**src/rtl/serializer_frame_scheduler_if.sv**
```systemverilog
`default_nettype none
// ============================================================================
// Module      : serializer_frame_scheduler_if
// Description : Bundle of the scheduler's requester handshake and serializer
//               drive signals.
//               master : the scheduler (drives REQ_READY, PAR_IN, BUSY,
//                        FRAME_START, GRANT_ID)
//               slave  : the environment (drives EN, REQ_VALID, REQ_DATA)
// Ports       : EN          - grant enable
//               REQ_VALID   - per-requester word valid (NUM_REQ)
//               REQ_DATA    - requester i word at [16*i+15:16*i]
//               REQ_READY   - one-hot accept strobe (NUM_REQ)
//               PAR_IN      - word presented to the serializer (16)
//               BUSY        - frame in progress
//               FRAME_START - one-cycle pulse on the first hold cycle
//               GRANT_ID    - index of current / last granted requester
// Revision    : 1.0 - initial release
// ============================================================================
interface serializer_frame_scheduler_if #(
  parameter int NUM_REQ = 4
);
  localparam int c_ID_W = $clog2(NUM_REQ);

  logic                   EN;
  logic [NUM_REQ-1:0]     REQ_VALID;
  logic [16*NUM_REQ-1:0]  REQ_DATA;
  logic [NUM_REQ-1:0]     REQ_READY;
  logic [15:0]            PAR_IN;
  logic                   BUSY;
  logic                   FRAME_START;
  logic [c_ID_W-1:0]      GRANT_ID;

  modport master (
    input  EN,
    input  REQ_VALID,
    input  REQ_DATA,
    output REQ_READY,
    output PAR_IN,
    output BUSY,
    output FRAME_START,
    output GRANT_ID
  );

  modport slave (
    output EN,
    output REQ_VALID,
    output REQ_DATA,
    input  REQ_READY,
    input  PAR_IN,
    input  BUSY,
    input  FRAME_START,
    input  GRANT_ID
  );
endinterface
`default_nettype wire

```
**src/rtl/serializer_frame_scheduler.sv**
```systemverilog
`default_nettype none
// ============================================================================
// Module      : serializer_frame_scheduler
// Description : Round-robin scheduler sharing one 16-bit serializer PAR_IN
//               port between NUM_REQ word sources. Each accepted word is held
//               on PAR_IN for HOLD_CYCLES, followed by GAP_CYCLES of zeros.
//               One IDLE cycle between frames is used for arbitration.
// Ports       : CLK   - clock, rising edge
//               RESET - synchronous, active-low reset
//               bus   - serializer_frame_scheduler_if.master (handshake,
//                       PAR_IN, BUSY, FRAME_START, GRANT_ID)
// Revision    : 1.0 - initial release
// ============================================================================
module serializer_frame_scheduler #(
  parameter int NUM_REQ     = 4,
  parameter int HOLD_CYCLES = 50,
  parameter int GAP_CYCLES  = 7,
  parameter int MSB_FIRST   = 1
) (
  input  logic                          CLK,
  input  logic                          RESET,
  serializer_frame_scheduler_if.master  bus
);

  localparam int                c_ID_W      = $clog2(NUM_REQ);
  // One extra bit so pointer + offset cannot overflow before the wrap.
  localparam int                c_IDX_W     = c_ID_W + 1;
  localparam logic [c_ID_W-1:0] c_LAST      = c_ID_W'(NUM_REQ - 1);
  localparam logic [7:0]        c_HOLD_LOAD = 8'(HOLD_CYCLES - 1);
  localparam logic [7:0]        c_GAP_LOAD  = 8'(GAP_CYCLES - 1);

  typedef enum logic [1:0] {
    ST_IDLE = 2'd0,
    ST_HOLD = 2'd1,
    ST_GAP  = 2'd2
  } state_t;

  state_t              r_state;
  logic [7:0]          r_cnt;
  logic [c_ID_W-1:0]   r_rr_ptr;
  logic [15:0]         r_par_in;
  logic                r_busy;
  logic                r_frame_start;
  logic [c_ID_W-1:0]   r_grant_id;

  logic                w_found;
  logic [c_ID_W-1:0]   w_winner;
  logic [c_IDX_W-1:0]  w_idx;
  logic [15:0]         w_word;
  logic [15:0]         w_cap;
  logic                w_grant;
  logic [NUM_REQ-1:0]  w_ready;
  logic [c_ID_W-1:0]   w_next_ptr;

  // --------------------------------------------------------------------------
  // Round-robin search: first valid requester at or after r_rr_ptr, wrapping
  // explicitly so non-power-of-2 NUM_REQ never selects a missing index.
  // --------------------------------------------------------------------------
  always_comb begin
    w_found  = 1'b0;
    w_winner = '0;
    w_idx    = '0;
    for (int k = 0; k < NUM_REQ; k++) begin
      w_idx = {1'b0, r_rr_ptr} + c_IDX_W'(k);
      if (w_idx >= c_IDX_W'(NUM_REQ)) begin
        w_idx = w_idx - c_IDX_W'(NUM_REQ);
      end
      if (!w_found && bus.REQ_VALID[w_idx[c_ID_W-1:0]]) begin
        w_found  = 1'b1;
        w_winner = w_idx[c_ID_W-1:0];
      end
    end
  end

  // A grant only happens in IDLE, with EN high and outside reset. Because the
  // ready strobe only goes to a valid winner, a grant is also the transfer.
  assign w_grant    = RESET && bus.EN && (r_state == ST_IDLE) && w_found;
  assign w_next_ptr = (w_winner == c_LAST) ? '0 : w_winner + 1'b1;

  always_comb begin
    w_ready = '0;
    if (w_grant) begin
      w_ready[w_winner] = 1'b1;
    end
  end

  assign w_word = bus.REQ_DATA[{w_winner, 4'b0000} +: 16];

  generate
    if (MSB_FIRST != 0) begin : g_msb_first
      for (genvar gi = 0; gi < 16; gi++) begin : g_rev
        assign w_cap[gi] = w_word[15-gi];
      end
    end else begin : g_lsb_first
      assign w_cap = w_word;
    end
  endgenerate

  // --------------------------------------------------------------------------
  // Frame FSM. PAR_IN is registered and is itself the captured word: it is
  // loaded on the grant edge and cleared on the edge that leaves HOLD, so
  // later REQ_DATA changes cannot disturb the current frame.
  // --------------------------------------------------------------------------
  always_ff @(posedge CLK) begin
    if (!RESET) begin
      r_state       <= ST_IDLE;
      r_cnt         <= '0;
      r_rr_ptr      <= '0;
      r_par_in      <= '0;
      r_busy        <= 1'b0;
      r_frame_start <= 1'b0;
      r_grant_id    <= '0;
    end else begin
      r_frame_start <= 1'b0;
      case (r_state)
        ST_IDLE: begin
          if (w_grant) begin
            r_par_in      <= w_cap;
            r_grant_id    <= w_winner;
            r_rr_ptr      <= w_next_ptr;
            r_cnt         <= c_HOLD_LOAD;
            r_busy        <= 1'b1;
            r_frame_start <= 1'b1;
            r_state       <= ST_HOLD;
          end
        end
        ST_HOLD: begin
          if (r_cnt == 8'd0) begin
            r_par_in <= '0;
            if (GAP_CYCLES == 0) begin
              r_busy  <= 1'b0;
              r_state <= ST_IDLE;
            end else begin
              r_cnt   <= c_GAP_LOAD;
              r_state <= ST_GAP;
            end
          end else begin
            r_cnt <= r_cnt - 8'd1;
          end
        end
        ST_GAP: begin
          if (r_cnt == 8'd0) begin
            r_busy  <= 1'b0;
            r_state <= ST_IDLE;
          end else begin
            r_cnt <= r_cnt - 8'd1;
          end
        end
        default: begin
          r_par_in <= '0;
          r_busy   <= 1'b0;
          r_state  <= ST_IDLE;
        end
      endcase
    end
  end

  assign bus.REQ_READY   = w_ready;
  assign bus.PAR_IN      = r_par_in;
  assign bus.BUSY        = r_busy;
  assign bus.FRAME_START = r_frame_start;
  assign bus.GRANT_ID    = r_grant_id;

endmodule
`default_nettype wire

```
**src/flat_wrapper.sv**
```systemverilog
// flat-port wrapper written by rule: the top's interface ports become plain ports
module serializer_frame_scheduler_flat 
#(
  parameter int NUM_REQ     = 4,
  parameter int HOLD_CYCLES = 50,
  parameter int GAP_CYCLES  = 7,
  parameter int MSB_FIRST   = 1
)
  (CLK, RESET, bus_EN, bus_REQ_VALID, bus_REQ_DATA, bus_REQ_READY, bus_PAR_IN, bus_BUSY, bus_FRAME_START, bus_GRANT_ID);
  serializer_frame_scheduler_if #(.NUM_REQ(NUM_REQ)) bus_i ();
  input  logic CLK;
  input  logic RESET;
  input wire logic [$bits(bus_i.EN)-1:0] bus_EN;
  input wire logic [$bits(bus_i.REQ_VALID)-1:0] bus_REQ_VALID;
  input wire logic [$bits(bus_i.REQ_DATA)-1:0] bus_REQ_DATA;
  output wire logic [$bits(bus_i.REQ_READY)-1:0] bus_REQ_READY;
  output wire logic [$bits(bus_i.PAR_IN)-1:0] bus_PAR_IN;
  output wire logic [$bits(bus_i.BUSY)-1:0] bus_BUSY;
  output wire logic [$bits(bus_i.FRAME_START)-1:0] bus_FRAME_START;
  output wire logic [$bits(bus_i.GRANT_ID)-1:0] bus_GRANT_ID;
  assign bus_i.EN = bus_EN;
  assign bus_i.REQ_VALID = bus_REQ_VALID;
  assign bus_i.REQ_DATA = bus_REQ_DATA;
  assign bus_REQ_READY = bus_i.REQ_READY;
  assign bus_PAR_IN = bus_i.PAR_IN;
  assign bus_BUSY = bus_i.BUSY;
  assign bus_FRAME_START = bus_i.FRAME_START;
  assign bus_GRANT_ID = bus_i.GRANT_ID;
  serializer_frame_scheduler #(.NUM_REQ(NUM_REQ), .HOLD_CYCLES(HOLD_CYCLES), .GAP_CYCLES(GAP_CYCLES), .MSB_FIRST(MSB_FIRST)) u_core (.CLK(CLK), .RESET(RESET), .bus(bus_i));
endmodule
```
**config.mk**
```make
export PLATFORM = ihp-sg13g2
export DESIGN_NAME = serializer_frame_scheduler_flat
export DESIGN_NICKNAME = d
export VERILOG_FILES = /design/src/rtl/serializer_frame_scheduler_if.sv /design/src/rtl/serializer_frame_scheduler.sv /design/src/flat_wrapper.sv
export SDC_FILE = /design/constraint.sdc
export NUM_CORES = 1
export LEC_CHECK = 0
export BUFFER_PORTS_ARGS = -buffer_cell sg13g2_buf_1
export CAP_MARGIN = 20
export CORE_ASPECT_RATIO = 1.25
export CORE_MARGIN = 17
export CORE_UTILIZATION = 30
export CTS_BUF_LIST = sg13g2_buf_16
export DETAILED_ROUTE_END_ITERATION = 12
export GPL_TIMING_DRIVEN = 0
export PLACE_DENSITY = 0.61
export SETUP_SLACK_MARGIN = 0.02
export SLEW_MARGIN = 0
export SYNTH_ARGS = -nofsm -noshare
export SYNTH_HDL_FRONTEND = slang
export SYNTH_SLANG_ARGS = --single-unit
export TNS_END_PERCENT = 1
```
**constraint.sdc**
```tcl
create_clock -name CLK -period 1.24 [get_ports CLK]
set_input_delay 0.248 -clock CLK [delete_from_list [all_inputs] [get_ports CLK]]
set_output_delay 0.248 -clock CLK [all_outputs]
set_load 0.01 [all_outputs]
```
==> impl_metrics.tcl, run 1 <==
set metrics [dict create \
    placed_cells 479 \
    worstReg2RegStart "u_core.r_state[1]" \
    cap_violations 0 \
    failed_checks "negative setup slack" \
    num-nets-final 573 \
    drc 0 \
    avgSynthCellArea_um2 13.5 \
    metal2_usage 0.189 \
    post-route-util 0.439 \
    dieHeight_um 170 \
    period_needed_ns 1.58 \
    critical_path_required_ns 0.99 \
    globalRoutemetal3Util 0.111 \
    dieArea_um2 24400 \
    final_common_cell "buf_1" \
    clk_latency_ns 0.16 \
    outcome "finished with violations" \
    synth_warnings 1 \
    clkTransAtPathRegs_ns 0.02 \
    cts_tree "built" \
    cts_buffers 9 \
    rows 35 \
    fin_area_um2 6300 \
    drt_iter0_drc 228 \
    dr_total_vias 2963 \
    startpoint_type "flop" \
    finalWeightedCongestion 0.566 \
    coreArea_um2 14400 \
    hold_class "flop to flop" \
    grt-busiest-layer "Metal2" \
    fp.dieW_um 143 \
    cp_slowest_cell "dfrbpq_2" \
    powerDensity_nw_per_um2 621 \
    postCtsHoldBufs 0 \
    fillCellCount 938 \
    grtUsageTotal 0.0733 \
    drv_slew 0 \
    drt-total-wl_um 12900 \
    finClkSkew_ns 0.00388 \
    rr_worst_depth 11 \
    vias_per_cell 5.93 \
    cts-root-buf "buf_16" \
    whs_ns 0.298 \
    antenna_found_initial 0 \
    relSlewSlack 0.859 \
    clock_path_buffers 2 \
    cellLeakagePower_nw 534 \
    syn_area_um2 4470 \
    num_io_pins 95 \
    layout_worst_path_cycle_share 1.27 \
    grt_max_degree 11 \
    yosysSeqAreaShare 0.351 \
    ir_drop_mv 5.22 \
    setup_slack_ns -0.336 \
    tightest_slew_ns 0.355 \
    layout-drive-gt1-share 0.134 \
    critPathMaxStageDelay_ns 0.20 \
    n_antenna_cell 0 \
    metal4_usage 0.00112 \
    cp_top_family "buffers and inverters" \
    min_to "u_core.bus.GRANT_ID[0]" \
    io_buffers 93 \
    reg2reg_slack_ns -0.20 \
    start_util 0.311 \
    hp-start "u_core.bus.GRANT_ID[0]" \
    overflow 0 \
    synth_cell_types 28 \
    dp_hpwl_um 10300 \
    grt_pass1_wl_um 19600 \
    rsz0062_at_grt "yes" \
    cts_max_level 3 \
    reg2reg_to "u_core.bus.PAR_IN[13]" \
    whs_path_depth 2 \
    worst-path-buf-inv 6 \
    cts.sinks 32 \
    worst_path_most_repeated_cell "buf_16" \
    grt_pass1_vias 2955 \
    drv_fanout 0 \
    routedWlPerCell_um 25.9 \
    cp-end-kind "primary output" \
    critPathKind "flop to primary output" \
    fin_cells 500 \
    fmax_mhz 634 \
    final_cell_mix "116 x buf_1, 48 x o21ai_1, 38 x nand3_1, 32 x tiehi, 31 x a21oi_1" \
    crit_arrival_ns 1.33 \
    hold_viol_final 0 \
    n_tap_cell 0 \
    setup-violations-final 19 \
    worstPathCellList "or2_1 -> or3_1 -> buf_8 -> a221oi_1 -> buf_4 -> buf_16 -> buf_16 -> buf_16 -> and2_1 -> buf_2" \
    ant_nets 0 \
    syn_inst 331 \
    worstPathMaxFanout 6 \
    dr.pass1.iters 4 \
    fin_setup_tns_ns -3.26 \
    ys_seq_elements 32 \
    area_delta_synth_final_pct 41.0 \
    place_area_um2 5560 \
]
==> state kept, by name (all words and copies together), names as in the netlist <==
| name | cells |
|---|---|
| u_core.r_rr_ptr | 2 |
| u_core.r_cnt | 8 |
| u_core.bus.GRANT_ID | 2 |
| u_core.bus.PAR_IN | 16 |
| u_core.bus.BUSY | 1 |
| u_core.r_state | 2 |
| u_core.bus.FRAME_START | 1 |
==> cell type report <==
cell class / count / area [µm²] / share of cell area
repair buffers: 130 / 1100 / 0.175
clock buffers: 9 / 408 / 0.0648
plain buffers: 29 / 377 / 0.0599
tie cells: 32 / 232 / 0.0369
inverters: 27 / 151 / 0.0239
flip-flops and latches: 32 / 1580 / 0.250
multi-input cells: 241 / 2450 / 0.389
==> logic make-up after synthesis <==
family	share of synthesized area
AO/OA/AOI/OAI	0.238
XOR/XNOR	0.00325
buffers and inverters	0.107
flip-flops	0.351
other	0.00163
AND/OR/NAND/NOR	0.299
==> where the power goes <==
part | internal (mW) | total [mW] | switching, mW
Sequential | 1.57 | 1.63 | 0.0636
Clock | 1.05 | 1.44 | 0.384
Combinational | 0.374 | 0.840 | 0.467
==> through the flow <==
stage / power [mW] / setup slack (ns)
6_report: 3.91 / -0.336
5_1_grt: 4.09 / -0.429
4_1_cts: 3.92 / -0.443
3_5_place_dp: 2.41 / -0.768
3_3_place_gp: 2.37 / -0.255
2_1_floorplan: 2.13 / -0.0219
==> worst reg2reg max path, delay by kind of cell, from the launching register on <==
family          cells  stage delay [ns]
buf+inv             6             0.57
compound gates      2             0.19
simple gates        3             0.34
flops               1             0.20
==> layer usage <==
layer	part of all wire	wire length, µm	up-vias
Metal1	-	-	1529
Metal2	0.54	6920	1340
Metal3	0.42	5460	94
Metal4	0.043	551	0
Metal5	0	0	-
==> synth_stat cells <==
library cell | number | area share
a21o_1 | 1 | 0.0028
a21oi_1 | 31 | 0.063
a21oi_2 | 1 | 0.0033
a221oi_1 | 19 | 0.062
a22oi_1 | 4 | 0.0097
and2_1 | 6 | 0.012
and3_1 | 17 | 0.048
buf_1 | 13 | 0.021
buf_2 | 9 | 0.018
buf_4 | 4 | 0.013
buf_8 | 4 | 0.021
dfrbpq_1 | 32 | 0.35
inv_1 | 26 | 0.032
inv_2 | 1 | 0.0016
nand2_1 | 16 | 0.026
nand2b_1 | 5 | 0.010
nand3_1 | 38 | 0.077
nand3b_1 | 17 | 0.048
nor2_1 | 13 | 0.021
nor2b_1 | 8 | 0.016
nor3_1 | 4 | 0.0081
nor4_1 | 4 | 0.0098
o21ai_1 | 48 | 0.098
or2_1 | 3 | 0.0061
or3_1 | 2 | 0.0057
or4_1 | 3 | 0.0098
tiehi | 1 | 0.0016
xnor2_1 | 1 | 0.0033
==> how the worst max path moves through the flow <==
stage	start	endpoint	slack [ns]	cells after the start
final	u_core.r_state[1]	bus_REQ_READY[3]	-0.34	10
after global routing	u_core.r_state[0]	bus_REQ_READY[3]	-0.43	10
after floorplan	u_core.r_state[0]	bus_REQ_READY[3]	-0.02	8
after detailed placement	u_core.r_state[0]	bus_REQ_READY[3]	-0.77	12
after CTS	u_core.r_state[0]	bus_REQ_READY[3]	-0.44	11
after global placement	bus_REQ_VALID[0]	bus_REQ_READY[3]	-0.25	8
==> repair_timing <==
action | CTS | global route
pin swaps | 1 | 4
setup buffers | 7 | 5
endpoints found under the hold margin | 0 | 0
setup endpoints to repair | 32 | 32
resized for setup | 38 | 22
Power figures use the tool's default switching activity.
==> inputs of run 2 (changes only) <==
CORE_UTILIZATION = 47   (was 30)
PLACE_DENSITY = 0.86   (was 0.61)
==> impl_metrics.tcl, run 2 (synthesis gave the netlist of run 1 again) <==
set metrics [dict create \
    reg2reg_to "u_core.bus.PAR_IN[15]" \
    vias_per_cell 6.26 \
    dr.pass1.iters 5 \
    critPathMaxStageDelay_ns 0.19 \
    p_total_mw 3.94 \
    cp_top_family "buffers and inverters" \
    reg2reg_slack_ns -0.23 \
    tightest_slew_ns 0.294 \
    ant_nets 0 \
    n_tap_cell 0 \
    fmax_mhz 623 \
    min_to "u_core.bus.GRANT_ID[1]" \
    fp.dieW_um 121 \
    grtUsageTotal 0.104 \
    grt_pass1_vias 2996 \
    worst_path_most_repeated_cell "buf_16" \
    worst-path-buf-inv 6 \
    worstPathCellList "or2_1 -> or3_1 -> buf_8 -> a221oi_1 -> buf_4 -> buf_16 -> buf_16 -> buf_16 -> and2_1 -> buf_2" \
    clock_path_buffers 2 \
    area_delta_synth_final_pct 42.9 \
    num_io_pins 95 \
    dieArea_um2 17300 \
    critPathKind "flop to primary output" \
    drt-total-wl_um 13000 \
    cts_buffers 9 \
    failed_checks "negative setup slack" \
    grt_max_degree 9 \
    drt_iter0_drc 310 \
    dieHeight_um 143 \
    hold_class "input port to flop" \
    fin_area_um2 6380 \
    overflow 0 \
    largest_reg_flops 16 \
    drv_fanout 0 \
    cts_max_level 3 \
    critical_path_required_ns 0.99 \
    rr_worst_depth 11 \
    cp.depth 10 \
    n_antenna_cell 0 \
    outcome "finished with violations" \
    final_cell_mix "120 x buf_1, 48 x o21ai_1, 38 x nand3_1, 32 x tiehi, 31 x a21oi_1" \
    start_util 0.486 \
    postCtsHoldBufs 0 \
    clkTransAtPathRegs_ns 0.02 \
    layout_worst_path_cycle_share 1.29 \
    rsz0062_at_grt "yes" \
    coreArea_um2 9200 \
    setup_slack_ns -0.365 \
    post-route-util 0.694 \
    cp_slowest_cell "dfrbpq_2" \
    setup-violations-final 23 \
    clk_latency_ns 0.16 \
    rows 28 \
    cts-root-buf "buf_16" \
    relSlewSlack 0.883 \
    crit_arrival_ns 1.36 \
    finClkSkew_ns 0.00409 \
    drv_slew 0 \
    routedWlPerCell_um 25.8 \
    grt_pass1_wl_um 19700 \
    whs_path_depth 3 \
    layout-drive-gt1-share 0.141 \
    dr_total_vias 3160 \
    num-nets-final 578 \
    worstPathMaxFanout 5 \
    io_buffers 93 \
    place_area_um2 5580 \
    startpoint_type "flop" \
    drc 0 \
    ir_drop_mv 10.9 \
    cellLeakagePower_nw 223 \
    whs_ns 0.282 \
    hp-start "RESET" \
    period_needed_ns 1.60 \
    cp-end-kind "primary output" \
    finalWeightedCongestion 0.613 \
    hold_viol_final 0 \
    final_common_cell "buf_1" \
    powerDensity_nw_per_um2 618 \
    dp_hpwl_um 10400 \
    fin_setup_tns_ns -4.01 \
    antenna_found_initial 0 \
    cts.sinks 32 \
    worstReg2RegStart "u_core.r_state[1]" \
    cap_violations 0 \
    cts_tree "built" \
]
run 2: cell types whose count changed in the layout (fill, tap and decap cells not counted), sizes merged:
cell | previous run | this run
buf | 168 | 173
run 2: timing repair:
item                       CTS  global route
setup endpoints to repair   31            33
pin swaps                    7             7
gates resized for setup     40            27
setup buffers                8             9
run 2: worst max-delay path by stage:
stage                           start               end  slack, ns
finish              u_core.r_state[1]  bus_REQ_READY[3]      -0.36
global route        u_core.r_state[1]  bus_REQ_READY[3]      -0.42
floorplan           u_core.r_state[0]  bus_REQ_READY[3]      -0.02
global placement     bus_REQ_VALID[0]  bus_REQ_READY[3]      -0.23
detailed placement  u_core.r_state[0]  bus_REQ_READY[3]      -0.72
CTS                 u_core.r_state[0]  bus_REQ_READY[3]      -0.40
run 2: area by class of cell:
cell class	instances	area (µm²)
plain buffers	29	388
clock buffers	9	408
fillers	454	2820
inverters	27	151
multi-input cells	241	2460
flip-flops and latches	32	1580
tie cells	32	232
repair buffers	135	1160
run 2: metal layers:
metal	vias to the layer above	routed length [µm]	GRT usage
Metal3	198	5190	0.145
Metal4	8	1170	0.00461
Metal2	1415	6600	0.282
Metal5	-	60	0
Metal1	1539	-	-
run 2: power breakdown:
part / switching [mW] / internal [mW] / total [mW]
combinational: 0.488 / 0.393 / 0.881
clock: 0.373 / 1.05 / 1.42
sequential: 0.0642 / 1.57 / 1.64
total: 0.925 / 3.02 / 3.94
run 2: stage by stage:
stage | worst slack, ns | instances
6_report | -0.365 | 505
5_1_grt | -0.420 | 505
4_1_cts | -0.400 | 497
3_5_place_dp | -0.720 | 481
3_3_place_gp | -0.227 | 455
2_1_floorplan | -0.0219 | 362
run 2: tightest hold or removal path, stage by stage:
cell and delay (ns):
buf_8 0.06, inv_1 0.05, a21oi_1 0.04
==> inputs of run 3 (changes only) <==
ABC_AREA = 1   (was not set)
CORE_UTILIZATION = 48   (was 47)
PLACE_DENSITY = 0.87   (was 0.86)
TNS_END_PERCENT = 10   (was 1)
==> impl_metrics.tcl, run 3 <==
set metrics [dict create \
    outcome "finished with violations" \
    failed_checks "negative setup slack" \
    drt-total-wl_um 13900 \
    final_cell_mix "120 x buf_1, 97 x nand2_1, 53 x nand3_1, 32 x tiehi, 31 x dfrbpq_1" \
    hold_viol_final 0 \
    syn_inst 375 \
    num-nets-final 632 \
    critical_path_required_ns 0.99 \
    antenna_found_initial 0 \
    synth_warnings 1 \
    hold_class "flop to flop" \
    grt_pass1_wl_um 19800 \
    synth_flop_cell "dfrbpq_1" \
    drv_fanout 0 \
    grtUsageTotal 0.105 \
    synth_simple_gate_area_frac 0.516 \
    worst-path-buf-inv 8 \
    largest_reg_flops 16 \
    fin_cells 566 \
    fillCellCount 394 \
    area_delta_synth_final_pct 50.0 \
    period_needed_ns 1.85 \
    place_area_um2 5610 \
    worstPathCellList "buf_8 -> buf_16 -> nand2_2 -> nand2_2 -> nor2_2 -> buf_1 -> nor2_2 -> nand2_2 -> nand3_1 -> buf_4 -> buf_8 -> buf_16 -> buf_16 -> nor3_2 -> buf_2" \
    dr.pass1.iters 5 \
    worstPathMaxFanout 8 \
    synth_cell_types 29 \
    rows 28 \
    cts-root-buf "buf_16" \
    crit_arrival_ns 1.61 \
    synth.area.top_cells "dfrbpq_1 35%, nand2_1 18%, nand3_1 11%" \
    final_common_cell "buf_1" \
    dp_hpwl_um 9330 \
    dieHeight_um 143 \
    cap_violations 0 \
    startpoint_type "flop" \
    synth_common_cells "114 x nand2_1, 53 x nand3_1, 37 x nor2_1" \
    yosysSeqAreaShare 0.346 \
    cts_tree "built" \
    finalWeightedCongestion 0.471 \
    ys_seq_elements 32 \
    vias_per_cell 5.95 \
    finClkSkew_ns 0.00364 \
    critPathKind "flop to primary output" \
    cts_max_level 3 \
    drv_slew 0 \
    cp_top_family "buffers and inverters" \
    yosys.area.top_type "dfrbpq_1" \
    regArea_um2 1570 \
    synth.most_common_cell "nand2_1" \
    fp.dieW_um 121 \
    dieArea_um2 17200 \
    drt_iter0_drc 324 \
    placed_cells 521 \
    dr_total_vias 3367 \
    critPathMaxStageDelay_ns 0.20 \
    layout_worst_path_cycle_share 1.50 \
    setup-violations-final 33 \
    ant_nets 0 \
    cp_slowest_cell "dfrbpq_2" \
    clkTransAtPathRegs_ns 0.02 \
    layout-drive-gt1-share 0.217 \
    num_io_pins 95 \
    fin_setup_tns_ns -14.74 \
    cellLeakagePower_nw 206 \
    syn_area_um2 4530 \
    synth.mux.area_fraction 0 \
    synth_top_area_share 0.346 \
    setup_slack_ns -0.614 \
    fin_area_um2 6800 \
    n_tap_cell 0 \
    cp-end-kind "primary output" \
    multi_input_area_um2 2780 \
    cts_buffers 9 \
    coreArea_um2 9140 \
    powerDensity_nw_per_um2 818 \
    clock_path_buffers 2 \
    drc 0 \
    grt_pass1_vias 2924 \
    fmax_mhz 539 \
    ir_drop_mv 7.88 \
    overflow 0 \
    synth-compound-area-share 0.0636 \
    synth-xor-area-share 0.00641 \
    relSlewSlack 0.914 \
    start_util 0.496 \
    grt_max_degree 9 \
    post-route-util 0.744 \
    cts.sinks 32 \
    clk_latency_ns 0.16 \
    synth_comb_area_leader "simple AND/OR/NAND/NOR gates" \
    io_buffers 94 \
    rsz0062_at_grt "yes" \
    n_antenna_cell 0 \
    avgSynthCellArea_um2 12.1 \
    tightest_slew_ns 0.216 \
    routedWlPerCell_um 24.6 \
]
==> run 3: tightest hold or removal path: stages, from the launching register on <==
cell	delay, ns
dfrbpq_1	0.18
a21oi_1	0.05
nor3_1	0.04
==> run 3: through the flow <==
step	hold WS (ns)	setup WS (ns)	power [mW]
6_report	0.304	-0.614	5.56
5_1_grt	0.316	-0.733	5.82
4_1_cts	0.301	-0.555	5.30
3_5_place_dp	0.295	-0.893	3.28
3_3_place_gp	0.287	-0.419	3.13
2_1_floorplan	0.277	-0.118	2.78
==> run 3: final cells by class <==
type | instances | area share
sequential | 32 | 0.231
timing repair buffer | 144 | 0.199
multi-input combinational | 305 | 0.409
clock buffer | 9 | 0.0600
clock inverter | 7 | 0.00560
buffer | 17 | 0.0446
inverter | 20 | 0.0168
tie | 32 | 0.0342
==> run 3: worst paths after layout <==
| kind | startpoint | to | slack [ns] | cells past startpoint |
|---|---|---|---|---|
| hold reg to reg | u_core.r_cnt[3] | u_core.r_cnt[3] | 0.30 | 2 |
| setup reg to reg | u_core.r_rr_ptr[0] | u_core.bus.PAR_IN[14] | -0.57 | 19 |
| hold / removal | u_core.r_cnt[3] | u_core.r_cnt[3] | 0.30 | 2 |
| setup / recovery | u_core.r_rr_ptr[0] | bus_REQ_READY[1] | -0.61 | 15 |
==> run 3: metal layers <==
metal | wire (µm) | track usage
Metal2 | 7450 | 0.305
Metal3 | 4810 | 0.128
Metal4 | 1640 | 0.0104
Metal5 | 0 | 0
==> run 3: logic make-up after synthesis <==
| logic type | count (synthesis) |
|---|---|
| AND/OR/NAND/NOR | 274 |
| buffers and inverters | 37 |
| other | 1 |
| flip-flops | 32 |
| XOR/XNOR | 2 |
| AO/OA/AOI/OAI | 29 |
==> run 3: power breakdown <==
part | switching [mW] | total (mW) | internal (mW)
logic | 1.27 | 2.46 | 1.19
clock network | 0.384 | 1.45 | 1.07
registers | 0.0549 | 1.65 | 1.59
==> run 3: repair_timing <==
item / CTS / global route
pin swaps: 17 / 16
setup buffers: 22 / 9
hold buffers: 0 / 0
setup endpoints to repair: 34 / 34
gates resized for setup: 74 / 24
